`src/rtl/mem_din_fetch.sv`:
```
// Memory operand fetch: reads a 1- or 2-byte little-endian operand over a
// T1/T2/T3 bus cycle with wait-state insertion in T2.
module mem_din_fetch (
    input  logic        clk,
    input  logic        reset,
    input  logic        start,
    input  logic        word,
    input  logic [15:0] addr_in,
    input  logic [7:0]  mem_din,
    input  logic        mem_wait_n,
    output logic [15:0] mem_addr,
    output logic        mem_mreq_n,
    output logic        mem_rd_n,
    output logic        busy,
    output logic        done,
    output logic [7:0]  reg_mem_din_hi,
    output logic [7:0]  reg_mem_din_lo
);

    typedef enum logic [1:0] {
        IDLE = 2'd0,
        T1   = 2'd1,
        T2   = 2'd2,
        T3   = 2'd3
    } state_t;

    state_t state;
    logic   word_q;
    logic   phase;

    // Bus-cycle sequencer with registered strobes, address and operand bytes
    always_ff @(posedge clk) begin
        if (reset) begin
            state          <= IDLE;
            word_q         <= 1'b0;
            phase          <= 1'b0;
            mem_addr       <= 16'h0000;
            mem_mreq_n     <= 1'b1;
            mem_rd_n       <= 1'b1;
            busy           <= 1'b0;
            done           <= 1'b0;
            reg_mem_din_hi <= 8'h00;
            reg_mem_din_lo <= 8'h00;
        end else begin
            done <= 1'b0;
            case (state)
                IDLE: begin
                    if (start) begin
                        word_q     <= word;
                        mem_addr   <= addr_in;
                        phase      <= 1'b0;
                        mem_mreq_n <= 1'b0;
                        mem_rd_n   <= 1'b0;
                        busy       <= 1'b1;
                        state      <= T1;
                    end
                end
                T1: begin
                    mem_mreq_n <= 1'b0;
                    mem_rd_n   <= 1'b0;
                    state      <= T2;
                end
                T2: begin
                    // Wait states are unbounded: stay here while memory holds wait low
                    if (mem_wait_n) begin
                        state <= T3;
                    end
                end
                T3: begin
                    mem_mreq_n <= 1'b1;
                    mem_rd_n   <= 1'b1;
                    if (phase) begin
                        reg_mem_din_hi <= mem_din;
                    end else begin
                        reg_mem_din_lo <= mem_din;
                    end
                    // Byte operands are zero-extended so the high byte never goes stale
                    if (!word_q) begin
                        reg_mem_din_hi <= 8'h00;
                    end
                    if (word_q && !phase) begin
                        phase    <= 1'b1;
                        mem_addr <= mem_addr + 16'd1;
                        state    <= T1;
                    end else begin
                        busy  <= 1'b0;
                        done  <= 1'b1;
                        state <= IDLE;
                    end
                end
                default: begin
                    state <= IDLE;
                end
            endcase
        end
    end

endmodule

```
`config.mk`:
```
export PLATFORM = ihp-sg13g2
export DESIGN_NAME = mem_din_fetch
export DESIGN_NICKNAME = d
export VERILOG_FILES = /design/src/rtl/mem_din_fetch.sv
export SDC_FILE = /design/constraint.sdc
export NUM_CORES = 1
export LEC_CHECK = 0
export ABC_AREA = 1
export BUFFER_PORTS_ARGS = -buffer_cell sg13g2_buf_2
export CAP_MARGIN = 20
export CORE_AREA = 35 35 126 129
export CTS_CLUSTER_SIZE = 7
export DETAILED_ROUTE_END_ITERATION = 10
export DIE_AREA = 0 0 161 164
export GPL_ROUTABILITY_DRIVEN = 0
export PLACE_DENSITY = 0.79
export SLEW_MARGIN = 20
export SYNTH_ARGS = -nofsm -noshare
export SYNTH_HDL_FRONTEND = slang
export SYNTH_SLANG_ARGS = --single-unit
```
`constraint.sdc`:
```
create_clock -name clk -period 1.4 [get_ports clk]
set_input_delay 0.28 -clock clk [delete_from_list [all_inputs] [get_ports clk]]
set_output_delay 0.28 -clock clk [all_outputs]
set_load 0.01 [all_outputs]
```
==> out/results.ini, run 1 <==
[run_status]
status=finished with violations
violations=setup timing

[die]
dieArea_sq_um=26400
n_tap_cell=0
die_x_um=161
pin_count=65
core_area_sq_um=8230
die_h_um=164
start_util_pct=44.1
rows=24

[critical_path]
crit_end=mem_addr[15]
worstSetupStartpointType=flip-flop
path_class=reg2reg
worstSetupEndpointType=flip-flop
critPathLaunch=mem_addr[1]
rr_worst_depth=10
rr_startpoint=mem_addr[1]
reg2reg_slack_ns=-0.008
r2r_end=mem_addr[15]
cp_max_fo=3
critPathArrivalTime_ns=1.50
worstPathRequired_ns=1.50

[routing]
vias=1910
drc_errors=0
routedWlPerCell_um=23.9
drt_iter0_drc=90
postRouteAntennaNets=0
vias_per_cell=5.19
wl_mm=8.79
first_pass_iters=4

[clock_tree]
path_clk_slew_ns=0.04
cts_tree=done
worstSkewPairLatency_ns=0.22
clockBufferDepth=2
h-tree-depth=3
cts_buffers=9
hold_buffers=0
cts.sinks=39
cts_root_buffer=buf_4

[timing]
finClkSkew_ns=0.00666
min_period_ns=1.41
drv_fanout=0
rsz0062_at_grt=true
relSlewSlack_pct=90.2
fmax_ghz=0.710
setup_viol=2
fin_hold_ws_ns=0.214
tightest_slew_ns=0.246
setup_ws_ns=-0.00793
slew_viol_final=0
fin_crit_sh_pct=101
hold_viol_final=0

[global_route]
grt_pass1_vias=1958
antenna_found_initial=0
grt_overflow=0
track_usage_pct=4.45
grt_pass1_wl_mm=12.9
grt_max_degree=9

[pwr]
finalPower_w=0.00252
power.switching_w=0.000491
vdd.ir_drop.worst_mv=16.2
clockPowerShare_pct=21.9
powerDensity_nw_per_um2=527
internal_power_w=0.00203
seq_power_share_pct=65.4
swShare_pct=19.5
p_leak_nw=234
power_frac_comb_pct=12.7

[min_path]
hold_class=in2reg

[final_layout]
drive_above_1_share_pct=24.2
area_growth_pct=32.0
fin_nets=392
final_cell_mix=65 x buf_2, 39 x tiehi, 36 x dfrbpq_1
n_antenna_cell=0
stdcell_count=368
final_util_pct=58.2
layout_commonest_cell=buf_2

[placed_design]
post-place-ws_ns=0.0309
place_inst=347
hpwl_mm=7.30
io_buffers=64

[synth]
ys_ff_latch=39
ys_seq_area_share_pct=52.7
synth.area.top_cells=dfrbpq_1 53%, a21oi_1 9.0%, nand2_1 6.6%
ys.warnings.count=1
syn_area_per_cell_sq_um=15.6
synth_top_area_share_pct=52.7
synth_ff_type=dfrbpq_1
syn_inst=232
ys_types=23
synth_area_sq_um=3630
yosysTopAreaCell=dfrbpq_1

[flow_run]
drv_cap=0

-- timing repair --
action | in CTS | in global routing
gates resized for setup | 0 | 3
setup endpoints to repair | 0 | 5
setup buffers | 0 | 6
hold endpoints to repair | 0 | 0
-- worst min path at each step --
stage                            startpoint                end  slack (ns)  cells after the start
final                                 reset        mem_addr[2]        0.21                      2
after floorplan                       phase              phase        0.29                      2
after detailed placement  reg_mem_din_hi[7]  reg_mem_din_hi[7]        0.30                      2
after global placement    reg_mem_din_hi[3]  reg_mem_din_hi[3]        0.29                      2
after global routing                  reset        mem_addr[2]        0.20                      2
after CTS                             reset        mem_addr[2]        0.21                      2
-- through the flow --
step	TNS [ns]	cell area (sq um)
global route	-0.309	4790
global placement	0	4560
floorplan	-0.0920	3910
detailed placement	0	4560
finish	-0.0110	4790
CTS	0	4740
-- sequential cells by signal (all words and copies together), names as in the netlist --
name            flops
phase               1
busy                1
state               2
done                1
mem_rd_n            1
mem_addr           16
reg_mem_din_lo      8
reg_mem_din_hi      8
word_q              1
-- cell usage after synthesis (2+ instances only) --
master	n
dfrbpq_1	39
inv_2	2
nor2b_1	2
nor3_1	4
nor2_1	11
nor3_2	3
nand2_1	33
inv_1	28
a21oi_1	36
buf_1	9
nand3_1	9
a221oi_1	8
xor2_1	2
buf_8	3
a21o_1	6
xnor2_1	3
nand2b_1	4
o21ai_1	24
nand4_1	2
-- power groups by stage --
stage               combinational (W)  clock [W]  sequential, W
finish                       0.000320   0.000552        0.00165
global route                 0.000359   0.000614        0.00166
CTS                          0.000317   0.000567        0.00165
detailed placement           0.000317          0        0.00167
global placement             0.000310          0        0.00167
floorplan                    0.000165          0        0.00167
-- routing by layer --
layer / global-route usage, % / routed length (um)
Metal2: 10.5 / 4670
Metal4: 0 / 112
Metal5: 0 / 0
Metal3: 7.57 / 4010
-- critical path: stages (launching register included) --
cell	delay [ns]
dfrbpq_2	0.20
nand2_2	0.07
nor3_2	0.09
nand4_1	0.16
nor3_2	0.11
nand4_1	0.18
nor3_2	0.16
nand3_1	0.11
nand3_1	0.07
nand2_1	0.07
a21oi_2	0.06
-- layout make-up --
type	instances	area [sq um]
clock buffers	15	174
clock inverters	1	5.44
fillers	470	3440
inverters	30	167
multi-input cells	149	1410
flip-flops and latches	39	1920
tie cells	39	283
repair buffers	95	831
-- kinds of logic after synthesis --
logic type	count (synthesis)	share of synthesized area, %
AOI/OAI and AO/OA	75	20.7
xor gates and xnor gates	5	2.00
other	1	0.200
buffers and inverters	43	8.60
DFF	39	52.7
and+or+nand+nor	69	15.8
Power figures use the tool's default switching activity.
==> run 2, diff against run 1 <==
CORE_AREA = 35 35 140 117   (was 35 35 126 129)
DIE_AREA = 0 0 175 152   (was 0 0 161 164)
PLACE_DENSITY = 0.76   (was 0.79)
clock period = 1.45 ns   (was 1.4 ns; I/O delays follow)
==> out/results.ini, run 2 (synthesis results as in run 1) <==
[die]
rows=20  ; -17%
dieArea_sq_um=26600  ; +0.74%
die_h_um=152  ; -7.3%
start_util_pct=45.8  ; +1.8 points
core_area_sq_um=7910  ; -3.9%
pin_count=65  ; unchanged
n_tap_cell=0  ; unchanged
die_x_um=175  ; +8.7%

[global_route]
antenna_found_initial=0  ; unchanged
grt_max_degree=9  ; unchanged
track_usage_pct=4.52  ; +0.070 points
grt_pass1_vias=1988  ; +1.5%
grt_pass1_wl_mm=13.5  ; +4.3%
grt_overflow=0  ; unchanged

[timing]
finClkSkew_ns=0.00263  ; -0.00403 ns
setup-tns-final_ns=0  ; +0.0110 ns
rsz0062_at_grt=true
fmax_ghz=0.711  ; +0.16%
hold_viol_final=0  ; unchanged
fin_crit_sh_pct=96.9  ; -3.6 points
tightest_slew_ns=0.227  ; -0.0186 ns
relSlewSlack_pct=90.9  ; +0.74 points
min_period_ns=1.41  ; -0.00230 ns
drv_fanout=0  ; unchanged
slew_viol_final=0  ; unchanged
setup_viol=0  ; -2

[placed_design]
io_buffers=64  ; unchanged
hpwl_mm=7.52  ; +3.1%
place_inst=344  ; -0.86%

[routing]
wl_metal3_mm=3.71  ; -7.4%
routedLengthmetal2_mm=5.18  ; +11%
vias=1928  ; +0.94%
postRouteAntennaNets=0  ; unchanged
vias_per_cell=5.25  ; +1.2%
drt_iter0_drc=154  ; +71%
metal4_length_um=228  ; +100%
first_pass_iters=4  ; unchanged
wl_mm=9.12  ; +3.7%
drc_errors=0  ; unchanged
routedWlPerCell_um=24.8  ; +4.0%

[critical_path]
reg2reg_slack_ns=0.04  ; +0.05 ns
worstPathRequired_ns=1.54  ; +0.04 ns
path_class=reg2reg
critPathLaunch=mem_addr[1]
worstSetupStartpointType=flip-flop
rr_startpoint=mem_addr[1]
worstSetupEndpointType=flip-flop
critPathArrivalTime_ns=1.50  ; about the same
cp_max_fo=3  ; unchanged

[clock_tree]
cts.sinks=39  ; unchanged
cts_buffers=9  ; unchanged
hold_buffers=0  ; unchanged
worstSkewPairLatency_ns=0.22  ; about the same
clockBufferDepth=2  ; unchanged
cts_tree=done
h-tree-depth=3  ; unchanged
path_clk_slew_ns=0.04  ; about the same
cts_root_buffer=buf_4

[flow_run]
drv_cap=0  ; unchanged

[min_path]
hold_class=in2reg
worstHoldStart=mem_din[5]

[run_status]
status=completed

[final_layout]
multi_input_area_sq_um=1400  ; -1.0%
final_cell_mix=64 x buf_2, 39 x tiehi, 36 x a21oi_1, 36 x dfrbpq_1, 36 x buf_1
final_util_pct=60.0  ; +1.8 points
n_antenna_cell=0  ; unchanged
regMostFlops=mem_addr
drive_above_1_share_pct=22.9  ; -1.3 points
regArea_sq_um=1920  ; unchanged
area_growth_pct=30.9
fin_nets=391  ; -0.26%
final.fill_count=450  ; -4.3%
layout_commonest_cell=buf_2
largest_register_ffs=16  ; unchanged
stdcell_count=367  ; -0.27%
top_regs=mem_addr x16, reg_mem_din_hi x8, reg_mem_din_lo x8

[pwr]
p_leak_nw=215  ; -8.1%
powerDensity_nw_per_um2=508  ; -3.5%
vdd.ir_drop.worst_mv=3.43  ; -79%

run 2: layout make-up:
cell class / instances / area share [%]
sequential: 39 / 40.4
multi-input combinational: 149 / 29.4
timing repair buffer: 94 / 16.8
tie: 39 / 5.96
clock buffer: 15 / 3.67
inverter: 30 / 3.63
clock inverter: 1 / 0.115
run 2: path summary, 6_finish.rpt:
| check | to | depth (start not counted) |
|---|---|---|
| max reg2reg | mem_addr[14] | 9 |
| min reg2reg | reg_mem_din_hi[2] | 2 |
| max | mem_addr[14] | 9 |
| min | reg_mem_din_lo[5] | 3 |
run 2: what timing repair did:
item / 4_1_cts / 5_1_grt
gates resized for setup: 0 / 2
pin swaps: 0 / 3
setup buffers: 1 / 6
setup endpoints to repair: 2 / 5
run 2: through the flow:
step                setup slack, ns  instance area [sq um]  hold slack [ns]  total power, W
finish                       0.0444                   4750            0.233         0.00241
global route                -0.0572                   4750            0.218         0.00251
CTS                          0.0400                   4700            0.224         0.00243
detailed placement          -0.0398                   4510            0.296         0.00191
global placement             0.0627                   4510            0.294         0.00190
floorplan                   0.00497                   3910            0.292         0.00178
run 2: power by group:
| group | total [W] | internal (W) | switching, W |
|---|---|---|---|
| Sequential | 0.00160 | 0.00155 | 0.0000421 |
| Combinational | 0.000301 | 0.000123 | 0.000178 |
| Clock | 0.000516 | 0.000276 | 0.000241 |
| Total | 0.00241 | 0.00195 | 0.000460 |
run 2: per-layer routing:
metal / global-route usage (%) / up-vias / part of all wire, %
Metal1: - / 1036 / -
Metal2: 11.7 / 855 / 57
Metal3: 6.86 / 37 / 41
Metal4: 0 / 0 / 2.5
Metal5: 0 / - / 0
run 2: worst max-delay path: stages, from the launching register on:
cell and delay [ns]:
dfrbpq_2 0.20, nand2_2 0.06, nor3_2 0.09, nand4_1 0.17, nor3_2 0.12, nand4_1 0.16, nor3_2 0.16, xor2_1 0.15
o21ai_1 0.08, a21oi_1 0.09
==> run 3, diff against run 2 <==
ABC_AREA = 0   (was 1)
CORE_AREA = 18 18 130 105   (was 35 35 140 117)
DIE_AREA = 0 0 148 123   (was 0 0 175 152)
PLACE_DENSITY = 0.75   (was 0.76)
==> out/results.ini, run 3 <==
[run_status]
status=completed

[routing]
routedLengthmetal2_mm=4.55  ; -12%
drt_iter0_drc=109  ; -29%
postRouteAntennaNets=0  ; unchanged
vias=2224  ; +15%
vias_per_cell=5.78  ; +10%
wl_metal3_mm=4.21  ; +13%
first_pass_iters=4  ; unchanged
metal4_length_um=295  ; +29%
drc_errors=0  ; unchanged
routedWlPerCell_um=23.5  ; -5.3%
wl_mm=9.06  ; -0.67%

[critical_path]
worstSetupStartpointType=flip-flop
cp_max_fo=7  ; +4
r2r_end=mem_addr[11]
rr_worst_depth=6  ; -3
critPathArrivalTime_ns=1.36  ; -0.14 ns
worstPathRequired_ns=1.56  ; +0.02 ns
worstSetupEndpointType=flip-flop
reg2reg_slack_ns=0.20  ; +0.15 ns
path_class=reg2reg
rr_startpoint=state[1]

[synth]
ys_types=32  ; +39%
syn_inst=267  ; +15%
ys_seq_area_share_pct=46.4  ; -6.2 points
yosysMostFrequentCell=a21oi_1
synth_top_area_share_pct=46.4  ; -6.2 points
ys_ff_latch=39  ; unchanged
synth_common_cells=40 x a21oi_1, 39 x dfrbpq_1, 34 x nand2_1
synth_area_sq_um=4110  ; +13%
yosysTopAreaCell=dfrbpq_1
ys.warnings.count=1  ; unchanged
synth_ff_type=dfrbpq_1
syn_area_per_cell_sq_um=15.4  ; -1.5%
synth.area.top_cells=dfrbpq_1 46%, a21oi_1 8.8%, nand2_1 6.0%

[final_layout]
top_regs=mem_addr x16, reg_mem_din_hi x8, reg_mem_din_lo x8
fin_nets=415  ; +6.1%
drive_above_1_share_pct=21.0  ; -1.8 points
stdcell_count=385  ; +4.9%
n_antenna_cell=0  ; unchanged
layout_commonest_cell=buf_2
area_growth_pct=24.2
regMostFlops=mem_addr
largest_register_ffs=16  ; unchanged
final_area_sq_um=5110  ; +7.6%
final_util_pct=55.2  ; -4.8 points
final_cell_mix=66 x buf_2, 40 x a21oi_1, 39 x dfrbpq_1, 39 x tiehi, 34 x nand2_1

[timing]
setup-tns-final_ns=0  ; unchanged
fmax_ghz=0.799  ; +12%
setup_viol=0  ; unchanged
finClkSkew_ns=0.00397  ; +0.00134 ns
min_period_ns=1.25  ; -0.154 ns
slew_viol_final=0  ; unchanged
relSlewSlack_pct=88.1  ; -2.9 points
rsz0062_at_grt=false
tightest_slew_ns=0.299  ; +0.0716 ns
fin_crit_sh_pct=86.3  ; -11 points
drv_fanout=0  ; unchanged
hold_viol_final=0  ; unchanged

[pwr]
seq_power_share_pct=67.2  ; +1.1 points
p_leak_nw=278  ; +29%
power.switching_w=0.000473  ; +2.8%
vdd.ir_drop.worst_mv=11.8  ; +240%
swShare_pct=20.1  ; +0.97 points
internal_power_w=0.00189  ; -3.4%
powerDensity_nw_per_um2=462  ; -9.1%
power_frac_comb_pct=12.5  ; about the same
clockPowerShare_pct=20.4  ; -1.0 points

[die]
start_util_pct=44.4  ; -1.4 points
core_area_sq_um=9260  ; +17%
rows=22  ; +10%
die_x_um=148  ; -15%
n_tap_cell=0  ; unchanged
pin_count=65  ; unchanged
die_h_um=123  ; -19%
dieArea_sq_um=18200  ; -32%

[placed_design]
placedInstanceArea_sq_um=4970  ; +10%
place_inst=375  ; +9.0%
hpwl_mm=7.09  ; -5.7%
io_buffers=64  ; unchanged

[min_path]
min_to=word_q
worstHoldStart=word
hold_class=in2reg
hold_depth=3  ; unchanged

[clock_tree]
clockBufferDepth=2  ; unchanged
cts_buffers=9  ; unchanged
cts_root_buffer=buf_4
cts_setup_buffers=0  ; -1
path_clk_slew_ns=0.04  ; about the same
post_cts_resized=0  ; unchanged
cts.sinks=39  ; unchanged
worstSkewPairLatency_ns=0.23  ; about the same
cts_tree=done
hold_buffers=0  ; unchanged
h-tree-depth=3  ; unchanged

[global_route]
antenna_found_initial=0  ; unchanged
grt_overflow=0  ; unchanged
track_usage_pct=6.86  ; +2.3 points
grt_max_degree=9  ; unchanged
grt_pass1_wl_mm=14.1  ; +4.2%
grt_pass1_vias=2240  ; +13%

[flow_run]
drv_cap=0  ; unchanged

## run 3: layout make-up
class	instances	area (sq um)
clock inverter	1	5.44
fill	539	4150
timing repair buffer	90	773
multi-input combinational	192	1920
inverter	15	81.6
tie	39	283
sequential	39	1910
clock buffer	9	131
## run 3: cells by family after synthesis
logic type | after synthesis | share of synthesized area (%)
muxes | 8 | 3.53
other | 1 | 0.176
buffers and inverters | 35 | 6.62
xor gates and xnor gates | 1 | 0.353
AOI/OAI and AO/OA | 80 | 19.4
and+or+nand+nor | 103 | 23.5
DFF | 39 | 46.4
## run 3: power by group through the flow
stage	Combinational [W]	Clock, W	Sequential [W]
2_1_floorplan	0.000172	0	0.00160
3_3_place_gp	0.000288	0	0.00160
3_5_place_dp	0.000294	0	0.00160
4_1_cts	0.000295	0.000496	0.00159
5_1_grt	0.000332	0.000534	0.00159
6_report	0.000295	0.000480	0.00158
## run 3: per-layer routing
metal   share of wire (%)  vias up  GRT usage, %
Metal3                 46       58          11.4
Metal4                3.3        0        0.0248
Metal1                  -     1178             -
Metal5                  0        -             0
Metal2                 50      988          16.5
## run 3: metrics by stage
| stage | setup WS [ns] | total power (W) | hold slack, ns |
|---|---|---|---|
| after global placement | 0.190 | 0.00189 | 0.282 |
| after floorplan | 0.449 | 0.00177 | 0.298 |
| after CTS | 0.184 | 0.00238 | 0.218 |
| after global routing | 0.0579 | 0.00246 | 0.215 |
| final | 0.198 | 0.00236 | 0.229 |
| after detailed placement | 0.172 | 0.00190 | 0.290 |
## run 3: how the worst max path moves through the flow
stage                      from  cells past startpoint  slack (ns)      endpoint
finish                 state[1]                      6        0.20  mem_addr[11]
floorplan           mem_addr[0]                      5        0.45  mem_addr[12]
CTS                    state[1]                      6        0.18  mem_addr[11]
global placement          start                      7        0.19   mem_addr[0]
global route           state[1]                      6        0.06   mem_addr[9]
detailed placement        start                      7        0.17   mem_addr[0]
## run 3: critical path, cell delays in order (launching register included)
cell and delay, ns:
dfrbpq_1 0.26, and2_1 0.21, buf_1 0.19, buf_1 0.18
nand2_1 0.08, mux2_1 0.12, a21oi_1 0.07
